===== src/rtl/yc_timing_pkg.sv =====
// Shared timing defaults, FSM encoding and window helper for the composite line sequencer.
package yc_timing_pkg;

  localparam logic [1:0] ST_SEARCH = 2'd0;
  localparam logic [1:0] ST_SYNC   = 2'd1;
  localparam logic [1:0] ST_LINE   = 2'd2;

  localparam int unsigned DEF_DATA_WIDTH   = 12;
  localparam int unsigned DEF_SEP_LATENCY  = 17;
  localparam int          DEF_SYNC_THRESH  = 256;
  localparam int unsigned DEF_SYNC_MIN     = 256;
  localparam int unsigned DEF_LINE_MIN     = 4400;
  localparam int unsigned DEF_LINE_TIMEOUT = 5200;
  localparam int unsigned DEF_BURST_START  = 45;
  localparam int unsigned DEF_BURST_LEN    = 186;
  localparam int unsigned DEF_ACTIVE_START = 350;
  localparam int unsigned DEF_ACTIVE_LEN   = 3900;
  localparam int unsigned DEF_LOCK_LINES   = 3;
  localparam int          DEF_BLANK_LEVEL  = 600;

  localparam int unsigned POS_W  = $clog2(DEF_LINE_TIMEOUT + 1);
  localparam int unsigned LINE_W = 10;

  function automatic logic in_window(input int unsigned p, input int unsigned start,
                                     input int unsigned len);
    return (p >= start) && (p < start + len);
  endfunction

endpackage


===== src/rtl/pulse_delay_line.sv =====
// Fixed-depth shift register; every stage clears on reset so no stale gate survives it.
module pulse_delay_line #(
  parameter int unsigned DEPTH = 17,
  parameter int unsigned WIDTH = 1
) (
  input  logic             clk,
  input  logic             rst_n,
  input  logic [WIDTH-1:0] din,
  output logic [WIDTH-1:0] dout
);

  logic [WIDTH-1:0] stage_q [DEPTH];

  always_ff @(posedge clk or negedge rst_n) begin
    if (!rst_n) begin
      for (int i = 0; i < DEPTH; i++) stage_q[i] <= '0;
    end else begin
      stage_q[0] <= din;
      for (int i = 1; i < DEPTH; i++) stage_q[i] <= stage_q[i-1];
    end
  end

  assign dout = stage_q[DEPTH-1];

endmodule


===== src/rtl/composite_line_sequencer.sv =====
// Horizontal sync detection, line lock and gate generation in front of the Y/C separator.
module composite_line_sequencer
  import yc_timing_pkg::*;
#(
  parameter int unsigned DATA_WIDTH   = DEF_DATA_WIDTH,
  parameter int unsigned SEP_LATENCY  = DEF_SEP_LATENCY,
  parameter int          SYNC_THRESH  = DEF_SYNC_THRESH,
  parameter int unsigned SYNC_MIN     = DEF_SYNC_MIN,
  parameter int unsigned LINE_MIN     = DEF_LINE_MIN,
  parameter int unsigned LINE_TIMEOUT = DEF_LINE_TIMEOUT,
  parameter int unsigned BURST_START  = DEF_BURST_START,
  parameter int unsigned BURST_LEN    = DEF_BURST_LEN,
  parameter int unsigned ACTIVE_START = DEF_ACTIVE_START,
  parameter int unsigned ACTIVE_LEN   = DEF_ACTIVE_LEN,
  parameter int unsigned LOCK_LINES   = DEF_LOCK_LINES,
  parameter int          BLANK_LEVEL  = DEF_BLANK_LEVEL
) (
  input  logic                         clk,
  input  logic                         rst_n,
  input  logic signed [DATA_WIDTH-1:0] data_in,
  output logic signed [DATA_WIDTH-1:0] sep_data,
  output logic                         sep_rst,
  output logic                         burst_gate,
  output logic                         active_valid,
  output logic                         hsync_pulse,
  output logic                         locked,
  output logic [LINE_W-1:0]            line_num
);

  // Never narrower than the package default position width.
  localparam int unsigned PW = ($clog2(LINE_TIMEOUT + 1) > POS_W) ? $clog2(LINE_TIMEOUT + 1)
                                                                  : POS_W;
  localparam int unsigned LW = $clog2(SYNC_MIN + 1);
  localparam int unsigned GW = $clog2(LOCK_LINES + 1);

  localparam logic signed [DATA_WIDTH-1:0] THRESH = DATA_WIDTH'(SYNC_THRESH);
  localparam logic signed [DATA_WIDTH-1:0] BLANK  = DATA_WIDTH'(BLANK_LEVEL);
  localparam logic [LW-1:0] LOW_MAX  = LW'(SYNC_MIN);
  localparam logic [LW-1:0] LOW_HIT  = LW'(SYNC_MIN - 1);
  localparam logic [PW-1:0] POS_MAX  = PW'(LINE_TIMEOUT);
  localparam logic [PW-1:0] POS_LAST = PW'(LINE_TIMEOUT - 1);
  localparam logic [PW-1:0] POS_FULL = PW'(LINE_MIN);
  localparam logic [GW-1:0] GOOD_MAX = GW'(LOCK_LINES);

  logic [1:0]              state_q, state_d;
  logic [LW-1:0]           low_cnt_q, low_cnt_d;
  logic [PW-1:0]           pos_q, pos_d;
  logic [GW-1:0]           good_q, good_d;
  logic                    locked_q, locked_d;
  logic [LINE_W-1:0]       line_q, line_d;
  logic                    hsync_q, hsync_d;
  logic signed [DATA_WIDTH-1:0] sep_data_q, sep_data_d;
  logic                    sep_rst_q;
  logic                    burst_q, burst_d;
  logic                    active_pre_q, active_pre_d;
  logic                    low, sync_hit;

  assign low      = data_in < THRESH;
  assign sync_hit = low && (low_cnt_q == LOW_HIT);

  always_comb begin
    if (!low)                   low_cnt_d = '0;
    else if (low_cnt_q == LOW_MAX) low_cnt_d = low_cnt_q;
    else                        low_cnt_d = low_cnt_q + LW'(1);
  end

  always_comb begin
    state_d  = state_q;
    pos_d    = (pos_q == POS_MAX) ? pos_q : pos_q + PW'(1);
    good_d   = good_q;
    locked_d = locked_q;
    line_d   = line_q;
    hsync_d  = 1'b0;
    case (state_q)
      ST_SEARCH: if (sync_hit) state_d = ST_SYNC;
      ST_SYNC: begin
        if (!low) begin
          state_d = ST_LINE;
          pos_d   = '0;
          hsync_d = 1'b1;
        end
      end
      ST_LINE: begin
        // Timeout has priority over a sync landing on the same sample.
        if (pos_q >= POS_LAST) begin
          state_d  = ST_SEARCH;
          locked_d = 1'b0;
          good_d   = '0;
        end else if (sync_hit) begin
          state_d = ST_SYNC;
          if (pos_q >= POS_FULL) begin
            if (good_q != GOOD_MAX) good_d = good_q + GW'(1);
            if (good_d == GOOD_MAX) locked_d = 1'b1;
            line_d = line_q + LINE_W'(1);
          end else begin
            line_d = '0;
          end
        end
      end
      default: state_d = ST_SEARCH;
    endcase
  end

  always_comb begin
    sep_data_d   = (state_q == ST_SYNC) ? BLANK : data_in;
    burst_d      = locked_q && (state_q == ST_LINE) &&
                   in_window(32'(pos_q), BURST_START, BURST_LEN);
    active_pre_d = locked_q && (state_q == ST_LINE) &&
                   in_window(32'(pos_q), ACTIVE_START, ACTIVE_LEN);
  end

  always_ff @(posedge clk or negedge rst_n) begin
    if (!rst_n) begin
      state_q      <= ST_SEARCH;
      low_cnt_q    <= '0;
      pos_q        <= '0;
      good_q       <= '0;
      locked_q     <= 1'b0;
      line_q       <= '0;
      hsync_q      <= 1'b0;
      sep_data_q   <= '0;
      sep_rst_q    <= 1'b1;
      burst_q      <= 1'b0;
      active_pre_q <= 1'b0;
    end else begin
      state_q      <= state_d;
      low_cnt_q    <= low_cnt_d;
      pos_q        <= pos_d;
      good_q       <= good_d;
      locked_q     <= locked_d;
      line_q       <= line_d;
      hsync_q      <= hsync_d;
      sep_data_q   <= sep_data_d;
      sep_rst_q    <= !locked_q;
      burst_q      <= burst_d;
      active_pre_q <= active_pre_d;
    end
  end

  pulse_delay_line #(
    .DEPTH (SEP_LATENCY),
    .WIDTH (1)
  ) u_active_dly (
    .clk   (clk),
    .rst_n (rst_n),
    .din   (active_pre_q),
    .dout  (active_valid)
  );

  assign sep_data    = sep_data_q;
  assign sep_rst     = sep_rst_q;
  assign burst_gate  = burst_q;
  assign hsync_pulse = hsync_q;
  assign locked      = locked_q;
  assign line_num    = line_q;

endmodule


===== config.mk =====
export PLATFORM = ihp-sg13g2
export DESIGN_NAME = composite_line_sequencer
export DESIGN_NICKNAME = d
export VERILOG_FILES = /design/src/rtl/yc_timing_pkg.sv /design/src/rtl/pulse_delay_line.sv /design/src/rtl/composite_line_sequencer.sv
export SDC_FILE = /design/constraint.sdc
export NUM_CORES = 1
export LEC_CHECK = 0
export BUFFER_PORTS_ARGS = -buffer_cell sg13g2_buf_4
export CAP_MARGIN = 20
export CORE_MARGIN = 30
export CORE_UTILIZATION = 50
export CTS_BUF_LIST = sg13g2_buf_4 sg13g2_buf_8
export CTS_CLUSTER_SIZE = 6
export DETAILED_ROUTE_END_ITERATION = 10
export PLACE_DENSITY_LB_ADDON = 0.08
export SLEW_MARGIN = 20
export SYNTH_ARGS = -nofsm -noshare
export SYNTH_HDL_FRONTEND = slang
export SYNTH_SLANG_ARGS = --single-unit

===== constraint.sdc =====
create_clock -name clk -period 3.2 [get_ports clk]
set_clock_uncertainty 0.05 [all_clocks]
set_input_delay 0 -clock clk [delete_from_list [all_inputs] [get_ports clk]]
set_output_delay 0 -clock clk [all_outputs]
set_load 0.05 [all_outputs]

==> results of run 1 <==
## cells by family (layout without fill, tap and decap cells)
logic type	after synthesis	in the layout
buffers and inverters	23	111
DFF	70	70
AOI/OAI and AO/OA	29	29
muxes	7	7
and+or+nand+nor	139	139
xor gates and xnor gates	19	19
## layout make-up
| class | count | area, um2 |
|---|---|---|
| Sequential cell | 70 | 3430 |
| Timing Repair Buffer | 75 | 953 |
| Fill cell | 569 | 4310 |
| Inverter | 9 | 49.0 |
| Clock inverter | 10 | 54.4 |
| Multi-Input combinational cell | 194 | 1980 |
| Clock buffer | 17 | 392 |
## sequential cells by signal, summed over array words and instances (netlist names), 2 cells and up
register              count
sep_data                 12
low_cnt_q                 9
pos_q                    13
state_q                   2
line_num                 10
u_active_dly.stage_q     16
good_q                    2
## report_power, final
group	internal, mW	switching [mW]
logic	0.142	0.188
registers	1.29	0.0745
clock network	0.385	0.236
## cells in the final DEF (no fill, tap or decap)
| master | instances |
|---|---|
| a21o_1 | 1 |
| a21oi_1 | 5 |
| a21oi_2 | 1 |
| a221oi_1 | 1 |
| a22oi_1 | 3 |
| and2_1 | 13 |
| and3_1 | 3 |
| and4_1 | 6 |
| buf_1 | 22 |
| buf_4 | 41 |
| buf_8 | 16 |
| dfrbpq_1 | 70 |
| dlygate4sd3_1 | 13 |
| inv_1 | 19 |
| mux2_1 | 7 |
| nand2_1 | 11 |
| nand2b_1 | 8 |
| nand3_1 | 21 |
| nand4_1 | 14 |
| nor2_1 | 32 |
| nor2b_1 | 4 |
| nor2b_2 | 1 |
| nor3_1 | 4 |
| nor4_1 | 12 |
| nor4_2 | 1 |
| o21ai_1 | 18 |
| or2_1 | 7 |
| or3_1 | 1 |
| or4_1 | 1 |
| xnor2_1 | 7 |
| xor2_1 | 12 |
## metal layers
metal | GRT usage (%) | vias up
Metal1 | - | 1226
Metal2 | 11.8 | 1018
Metal3 | 7.75 | 27
Metal4 | 0 | 0
Metal5 | 0 | -
## repair_timing
action / in CTS / in global routing
hold buffers: 13 / 0
endpoints found under the setup margin: 0 / 0
gates resized for setup: 0 / 0
hold endpoints to repair: 24 / 0
## stage by stage
stage	hold WS [ns]	setup slack, ns	area [um2]	util (%)
floorplan	0.0365	1.97	5640	-
global placement	0.101	1.69	6200	55.5
detailed placement	0.102	1.66	6200	55.5
CTS	0.132	1.67	6860	61.4
global route	0.127	1.53	6860	61.4
finish	0.143	1.65	6860	61.4
## worst max-delay path by stage
| stage | from | end | slack, ns |
|---|---|---|---|
| after floorplan | low_cnt_q[0] | good_q[1] | 1.97 |
| after global placement | low_cnt_q[0] | line_num[9] | 1.69 |
| after detailed placement | low_cnt_q[0] | line_num[6] | 1.66 |
| after CTS | low_cnt_q[2] | line_num[6] | 1.67 |
| after global routing | low_cnt_q[0] | line_num[6] | 1.53 |
| final | low_cnt_q[0] | line_num[5] | 1.65 |
==> impl_metrics.py, run 1 <==
metrics = {
    "clock_network": {
        "cts_root_buffer": "buf_4",
        "cts.path.max_buffers": 2,
        "cts_tree": "built",
        "h-tree-depth": 4,
        "clk_latency_ns": 0.33,
        "cts_sinks": 70,
        "cts-buffers-inserted": 17,
        "cts_setup_buffers": 0,
        "clk_pin_slew_ns": 0.03,
    },
    "synth": {
        "ys_seq_area_share_pct": 60.8,
        "syn_inst": 287,
        "ys.flop_type": "dfrbpq_1",
        "synthSimpleGateAreaFrac_pct": 23.0,
        "synth_fp_nets": 301,
        "yosys-top-cells-count": "70 x dfrbpq_1, 32 x nor2_1, 21 x nand3_1, 18 x o21ai_1, 14 x nand4_1",
        "yosys-mux-area-fraction_pct": 2.25,
        "synth_top_area_share_pct": 60.8,
        "yosysUniqueCellTypes": 32,
        "synth_xor_area_share_pct": 4.89,
        "synth_largest_area_cell": "dfrbpq_1",
        "ys_seq_elements": 70,
        "synth.most_common_cell": "dfrbpq_1",
        "avgSynthCellArea_um2": 19.6,
        "synth_area_um2": 5640,
        "synth_compound_area_share_pct": 5.02,
        "synth_comb_area_leader": "simple AND/OR/NAND/NOR gates",
        "synth-warning-count": 1,
        "synth_area_leaders": "dfrbpq_1 61%, nor2_1 4.1%, nand3_1 3.4%",
    },
    "floorplanning": {
        "io_pins": 41,
        "die_w_um": 166,
        "initial_core_util_pct": 50.4,
        "num_tap_cells": 0,
        "core_um2": 11200,
        "die_area_um2": 27600,
        "dieHeight_um": 166,
        "num_rows": 28,
    },
    "place": {
        "dp_hpwl_mm": 6.58,
        "gp_congestion": 0.528,
        "port_buffers": 40,
        "dp.cells": 335,
    },
    "run_status": {
        "status": "finished with violations",
        "violations": "fanout limit",
    },
    "critical_path": {
        "crit_path_end_kind": "flop",
        "cp_slowest_cell": "nor4_2",
        "r2r_start": "low_cnt_q[0]",
        "worst_ep_arrival_time_ns": 1.71,
        "path_class": "flop to flop",
        "critical_path.cell_chain": "nand4_1 > nor4_2 > nand3_1 > buf_1 > nor4_1 > mux2_1",
        "cp_num_cells": 6,
        "cp_num_buf_inv": 1,
        "regToRegEndpoint": "line_num[5]",
        "critical-path-top-delay-family": "simple AND/OR/NAND/NOR gates",
        "r2r_setup_slack_ns": 1.65,
        "reg2regPathDepth": 6,
        "cp.required_ns": 3.36,
        "crit_path_max_fanout": 8,
        "cpPeakStageDelay_ns": 0.26,
        "cp-start-kind": "flop",
    },
    "timing": {
        "drv_slew": 0,
        "tightest_slew_ns": 0.344,
        "setup_viol": 0,
        "rsz0062_at_grt": "false",
        "period_needed_ns": 1.55,
        "clock.fmax_ghz": 0.647,
        "hold_viol": 0,
        "period_share_pct": 48.3,
        "max_slew_margin_pct": 86.3,
        "drv_fanout": 1,
        "tns_ns": 0,
    },
    "grt": {
        "grt_overflow": 0,
        "grt_pass1_vias": 2425,
        "grtUsageTotal_pct": 4.78,
        "antenna_found_initial": 0,
        "grt_first_pass_wirelength_mm": 15.2,
        "grt_max_degree": 17,
    },
    "min_path": {
        "holdPathEnd": "u_active_dly.stage_q[14]",
        "worstHoldStart": "u_active_dly.stage_q[15]",
        "worstHoldPathType": "flop to flop",
        "min_path_cells": 0,
    },
    "job": {
        "max_cap_violations": 0,
    },
    "drt": {
        "drcViolationCount": 0,
        "wire_per_inst_um": 24.7,
        "wl_metal2_mm": 4.80,
        "top_layer": "Metal4",
        "route.vias.total": 2271,
        "drt_iter0_markers": 104,
        "firstDrtPassIters": 4,
        "via_per_inst": 6.06,
        "wl_metal3_mm": 4.32,
        "ant_nets": 0,
        "metal4_length_um": 154,
        "routed_wl_mm": 9.28,
    },
    "final_layout": {
        "final_cells": 375,
        "nets": 381,
        "drive_above_1_share_pct": 16.0,
        "area_growth_pct": 21.7,
        "num_antenna_cells": 0,
    },
    "power": {
        "ir_drop_uv": 3140,
        "p_per_area_nw_per_um2": 338,
        "power.total_mw": 2.32,
        "leakage_nw": 316,
    },
}
No activity file was read; power rests on OpenSTA's default activity.
==> inputs of run 2 (changes only) <==
==> constraint.sdc (replaced) <==
create_clock -name clk -period 1.3 [get_ports clk]
set_clock_uncertainty 0.05 [all_clocks]
set_input_delay 0 -clock clk [delete_from_list [all_inputs] [get_ports clk]]
set_output_delay 0 -clock clk [all_outputs]
set_load 0.05 [all_outputs]
==> run 2 against run 1 <==
  * The run still ends with fanout limit unresolved
  * Via count up 7.2%
  * Sequential power up 140%
  * Core utilization up 3.9 points
  * Sequential share of layout area down 2.9 points
  * Non-clock buffer count up 37
  * Die area unchanged
  * First-iteration DRC count up 20%
  * Design area up 6.3%
  * Global-route usage up 0.40 points
  * Combinational power rose to 3.2 times the previous value
  * Register-to-register slack worse by 1.6 ns
  * Critical path type unchanged
  * Largest cell class unchanged
  * Largest power group unchanged
==> impl_metrics.py, run 2 (synthesized netlist as in run 1, its figures left out) <==
metrics = {
    "timing": {
        "setup_viol": 0,
        "drv_slew": 0,
        "hold_viol": 0,
        "clock.fmax_ghz": 0.786,
        "period_share_pct": 97.9,
        "tightest_slew_ns": 0.302,
        "rsz0062_at_grt": "true",
        "drv_fanout": 1,
        "max_slew_margin_pct": 87.9,
        "period_needed_ns": 1.27,
    },
    "final_layout": {
        "final_util_pct": 65.3,
        "area_growth_pct": 29.4,
        "drive_above_1_share_pct": 19.9,
        "layout_common_cells": "68 x dfrbpq_1, 50 x buf_1, 42 x buf_4, 32 x nor2_1, 21 x nand3_1",
        "fin_area_um2": 7300,
        "largest_register": "u_active_dly.stage_q",
        "largest_reg_flops": 16,
        "nets": 418,
        "final_cells": 412,
        "mostFrequentLayoutCell": "dfrbpq_1",
        "num_antenna_cells": 0,
    },
    "grt": {
        "grt_pass1_vias": 2518,
        "grt_max_degree": 17,
        "grtUsageTotal_pct": 5.18,
        "grt_overflow": 0,
        "antenna_found_initial": 0,
        "grt_first_pass_wirelength_mm": 16.3,
    },
    "drt": {
        "routed_wl_mm": 10.0,
        "route.vias.total": 2434,
        "ant_nets": 0,
        "drt_iter0_markers": 125,
        "firstDrtPassIters": 4,
        "via_per_inst": 5.91,
        "drcViolationCount": 0,
        "wire_per_inst_um": 24.4,
    },
    "clock_network": {
        "cts_tree": "built",
        "clk_pin_slew_ns": 0.03,
        "cts_sinks": 70,
        "cts_root_buffer": "buf_4",
        "cts-buffers-inserted": 17,
        "clk_latency_ns": 0.33,
        "h-tree-depth": 4,
        "cts.path.max_buffers": 2,
    },
    "critical_path": {
        "cp-start-kind": "flop",
        "critical-path-top-delay-family": "simple AND/OR/NAND/NOR gates",
        "worst_ep_arrival_time_ns": 1.44,
        "path_class": "flop to flop",
        "cp.required_ns": 1.47,
        "crit_path_end_kind": "flop",
        "crit_path_max_fanout": 8,
        "cp_slowest_cell": "dfrbpq_1",
        "cpPeakStageDelay_ns": 0.18,
        "critical_path.cell_chain": "nand4_1 > buf_1 > nor4_2 > and2_2 > buf_8 > nand3_1 > mux2_1",
        "cp_num_buf_inv": 2,
    },
    "place": {
        "placed_cell_area_um2": 6500,
        "dp.cells": 369,
        "gp_congestion": 0.525,
        "port_buffers": 40,
        "dp_hpwl_mm": 7.25,
    },
    "floorplanning": {
        "initial_core_util_pct": 50.4,
        "die_area_um2": 27600,
        "die_w_um": 166,
        "num_rows": 28,
        "dieHeight_um": 166,
        "num_tap_cells": 0,
        "core_um2": 11200,
        "io_pins": 41,
    },
    "run_status": {
        "violations": "fanout limit",
        "status": "finished with violations",
    },
    "min_path": {
        "worstHoldPathType": "flop to flop",
    },
    "power": {
        "ir_drop_uv": 7950,
        "leakage_nw": 289,
        "p_per_area_nw_per_um2": 806,
        "power.total_mw": 5.88,
    },
    "job": {
        "max_cap_violations": 0,
    },
}
==> run 2: changes by cell type in the layout (fill, tap and decap cells not counted), sizes merged <==
cell | previous run | this run
buf | 79 | 116
==> run 2: final cells by class <==
class | instances | area, um2
Fill cell | 566 | 3880
Sequential cell | 70 | 3430
Multi-Input combinational cell | 194 | 2080
Timing Repair Buffer | 112 | 1290
Clock buffer | 17 | 392
Clock inverter | 10 | 54.4
Inverter | 9 | 49.0
==> run 2: power breakdown <==
part / switching (mW) / internal (mW)
Sequential: 0.107 / 3.18
Clock: 0.589 / 0.950
Combinational: 0.609 / 0.441
==> run 2: path summary, 6_finish.rpt <==
path	from	end	slack (ns)	cells past startpoint
max	low_cnt_q[1]	line_num[6]	0.03	7
min	u_active_dly.stage_q[15]	u_active_dly.stage_q[14]	0.14	0
max reg2reg	low_cnt_q[1]	line_num[6]	0.03	7
min reg2reg	u_active_dly.stage_q[15]	u_active_dly.stage_q[14]	0.14	0
max in group asynchronous	rst_n	sep_data[8]	0.54	4
min in group asynchronous	rst_n	line_num[5]	0.21	2
==> run 2: per-layer routing <==
| layer | share of wire (%) | GRT usage (%) | routed length, um | up-vias |
|---|---|---|---|---|
| Metal1 | - | - | - | 1305 |
| Metal2 | 53 | 13.3 | 5330 | 1086 |
| Metal3 | 45 | 7.96 | 4470 | 43 |
| Metal4 | 2.4 | 0.0478 | 243 | 0 |
| Metal5 | 0 | 0 | 0 | - |
==> run 2: timing repair <==
action                                  in CTS  in global routing
hold buffers                                13                  0
setup buffers                                0                  3
endpoints found under the hold margin       31                  0
resized for setup                            1                 14
pin swaps                                    0                  9
endpoints found under the setup margin       2                 12
==> run 2: stage by stage <==
| step | worst slack [ns] | hold WS, ns | setup TNS [ns] |
|---|---|---|---|
| 3_5_place_dp | 0.00629 | 0.102 | 0 |
| 3_3_place_gp | 0.0499 | 0.101 | 0 |
| 5_1_grt | -0.0937 | 0.127 | -0.420 |
| 4_1_cts | 0.00829 | 0.134 | 0 |
| 6_report | 0.0271 | 0.141 | 0 |
| 2_1_floorplan | 0.0679 | 0.0365 | 0 |
==> inputs of run 3 (changes only) <==
--- a/config.mk
+++ b/config.mk
@@ -8,8 +8,7 @@
 export BUFFER_PORTS_ARGS = -buffer_cell sg13g2_buf_4
 export CAP_MARGIN = 20
 export CORE_MARGIN = 30
-export CORE_UTILIZATION = 50
-export CTS_BUF_LIST = sg13g2_buf_4 sg13g2_buf_8
+export CORE_UTILIZATION = 51
 export CTS_CLUSTER_SIZE = 6
 export DETAILED_ROUTE_END_ITERATION = 10
 export PLACE_DENSITY_LB_ADDON = 0.08
==> run 3 against run 2 <==
  * The flow still finishes with violations (fanout limit)
  * Via count grew 3.1%
  * Final cell count grew 2.2%
  * Wire length grew 3.1%
  * Count of clock-buffer cells in the layout is the same
  * Highest routed layer unchanged
  * Sequential share of layout area shrank 0.28 points
  * Setup slack gained 0.041 ns
  * Flip-flop and latch count is the same
==> impl_metrics.py, run 3 (synthesized netlist as in run 1, its figures left out) <==
metrics = {
    "run_status": {
        "status": "finished with violations",
        "violations": "fanout limit",
    },
    "critical_path": {
        "endpoint": "line_num[5]",
        "reg2regPathDepth": 7,
        "path_class": "flop to flop",
        "cp-start-kind": "flop",
        "regToRegEndpoint": "line_num[5]",
        "crit_path_end_kind": "flop",
        "worst_ep_arrival_time_ns": 1.39,
        "crit_path_max_fanout": 8,
        "r2r_setup_slack_ns": 0.07,
        "crit_start": "low_cnt_q[4]",
        "r2r_start": "low_cnt_q[4]",
        "cp.required_ns": 1.46,
    },
    "drt": {
        "wire_per_inst_um": 24.6,
        "firstDrtPassIters": 4,
        "routed_wl_mm": 10.4,
        "wl_metal3_mm": 4.80,
        "metal4_length_um": 308,
        "ant_nets": 0,
        "drcViolationCount": 0,
        "drt_iter0_markers": 148,
        "wl_metal2_mm": 5.25,
        "route.vias.total": 2509,
        "via_per_inst": 5.96,
    },
    "final_layout": {
        "mostFrequentLayoutCell": "dfrbpq_1",
        "layout_common_cells": "67 x dfrbpq_1, 58 x buf_1, 42 x buf_4, 32 x nor2_1, 21 x nand3_1",
        "largest_reg_flops": 16,
        "area_growth_pct": 30.3,
        "num_antenna_cells": 0,
        "final_util_pct": 68.8,
        "nets": 427,
        "drive_above_1_share_pct": 19.5,
        "largest_register": "u_active_dly.stage_q",
    },
    "grt": {
        "grt_overflow": 0,
        "grt_first_pass_wirelength_mm": 16.2,
        "grt_pass1_vias": 2494,
        "grtUsageTotal_pct": 5.41,
        "antenna_found_initial": 0,
        "grt_max_degree": 17,
    },
    "floorplanning": {
        "num_tap_cells": 0,
        "die_area_um2": 27300,
        "die_w_um": 165,
        "initial_core_util_pct": 52.8,
        "io_pins": 41,
        "core_um2": 10700,
        "dieHeight_um": 165,
        "num_rows": 27,
    },
    "place": {
        "dp_hpwl_mm": 7.14,
        "port_buffers": 40,
        "gp_congestion": 0.531,
    },
    "power": {
        "leakage_nw": 264,
        "p_per_area_nw_per_um2": 798,
        "ir_drop_uv": 7590,
        "power.total_mw": 5.86,
    },
    "clock_network": {
        "cts_tree": "built",
        "h-tree-depth": 4,
        "cts.path.max_buffers": 2,
        "cts-buffers-inserted": 17,
        "cts_sinks": 70,
        "clk_latency_ns": 0.33,
        "cts_root_buffer": "buf_4",
        "clk_pin_slew_ns": 0.03,
    },
    "timing": {
        "drv_slew": 0,
        "rsz0062_at_grt": "true",
        "setup_viol": 0,
        "period_needed_ns": 1.23,
        "clock.fmax_ghz": 0.812,
        "drv_fanout": 1,
        "hold_ws_ns": 0.142,
        "tightest_slew_ns": 0.224,
        "max_slew_margin_pct": 91.1,
        "period_share_pct": 94.8,
        "hold_viol": 0,
    },
    "min_path": {
        "min_path_cells": 0,
        "worstHoldPathType": "flop to flop",
    },
    "job": {
        "max_cap_violations": 0,
    },
}
run 3: changes by cell type in the layout (fill, tap and decap cells not counted):
cell	change
dfrbpq_2	+1
buf_8	-1
and4_2	-1
buf_2	+2
buf_1	+8
and4_1	+1
a21oi_1	+1
a21oi_2	-1
dfrbpq_1	-1
run 3: how the worst min path moves through the flow:
stage | end | startpoint | slack (ns)
2_1_floorplan | sep_data[0] | data_in[0] | 0.04
3_3_place_gp | sep_data[5] | data_in[5] | 0.10
3_5_place_dp | sep_data[5] | data_in[5] | 0.10
4_1_cts | sep_data[5] | data_in[5] | 0.14
5_1_grt | sep_data[7] | data_in[7] | 0.13
6_report | u_active_dly.stage_q[13] | u_active_dly.stage_q[14] | 0.14
run 3: power by group:
group          internal (mW)  switching, mW
clock network          0.949          0.586
registers               3.18          0.118
logic                  0.428          0.592
total                   4.56           1.30
run 3: cell type report:
cell class / instances / area [um2]
clock buffers: 17 / 392
flip-flops and latches: 70 / 3430
multi-input cells: 194 / 2070
inverters: 9 / 49.0
repair buffers: 121 / 1340
clock inverters: 10 / 54.4
fillers: 479 / 3340
run 3: metal layers:
metal,up-vias,track usage (%),share of wire [%]
Metal1,1321,-,-
Metal2,1124,13.3,51
Metal5,-,0,0
Metal3,64,8.81,46
Metal4,0,0,3.0
run 3: stage by stage:
| stage | setup WS, ns | instance area (um2) | setup TNS, ns | cells |
|---|---|---|---|---|
| final | 0.0680 | 7340 | 0 | 421 |
| after global routing | -0.0279 | 7340 | -0.158 | 421 |
| after CTS | 0.00859 | 7200 | 0 | 416 |
| after detailed placement | -0.0269 | 6530 | -0.133 | 375 |
| after global placement | 0.0151 | 6530 | 0 | 375 |
| after floorplan | 0.0679 | 5640 | 0 | 287 |
run 3: worst max-delay path, cell delays in order, from the launching register on:
cell and delay [ns]:
dfrbpq_2 0.19, nand3_1 0.14, buf_2 0.12, nor4_2 0.14
and2_2 0.17, buf_8 0.10, nand3_1 0.08, mux2_1 0.13
run 3: repair_timing:
item | 4_1_cts | 5_1_grt
setup buffers | 1 | 5
hold buffers | 13 | 0
pin swaps | 2 | 12
gates resized for setup | 0 | 15
endpoints found under the hold margin | 24 | 0
setup endpoints to repair | 9 | 13
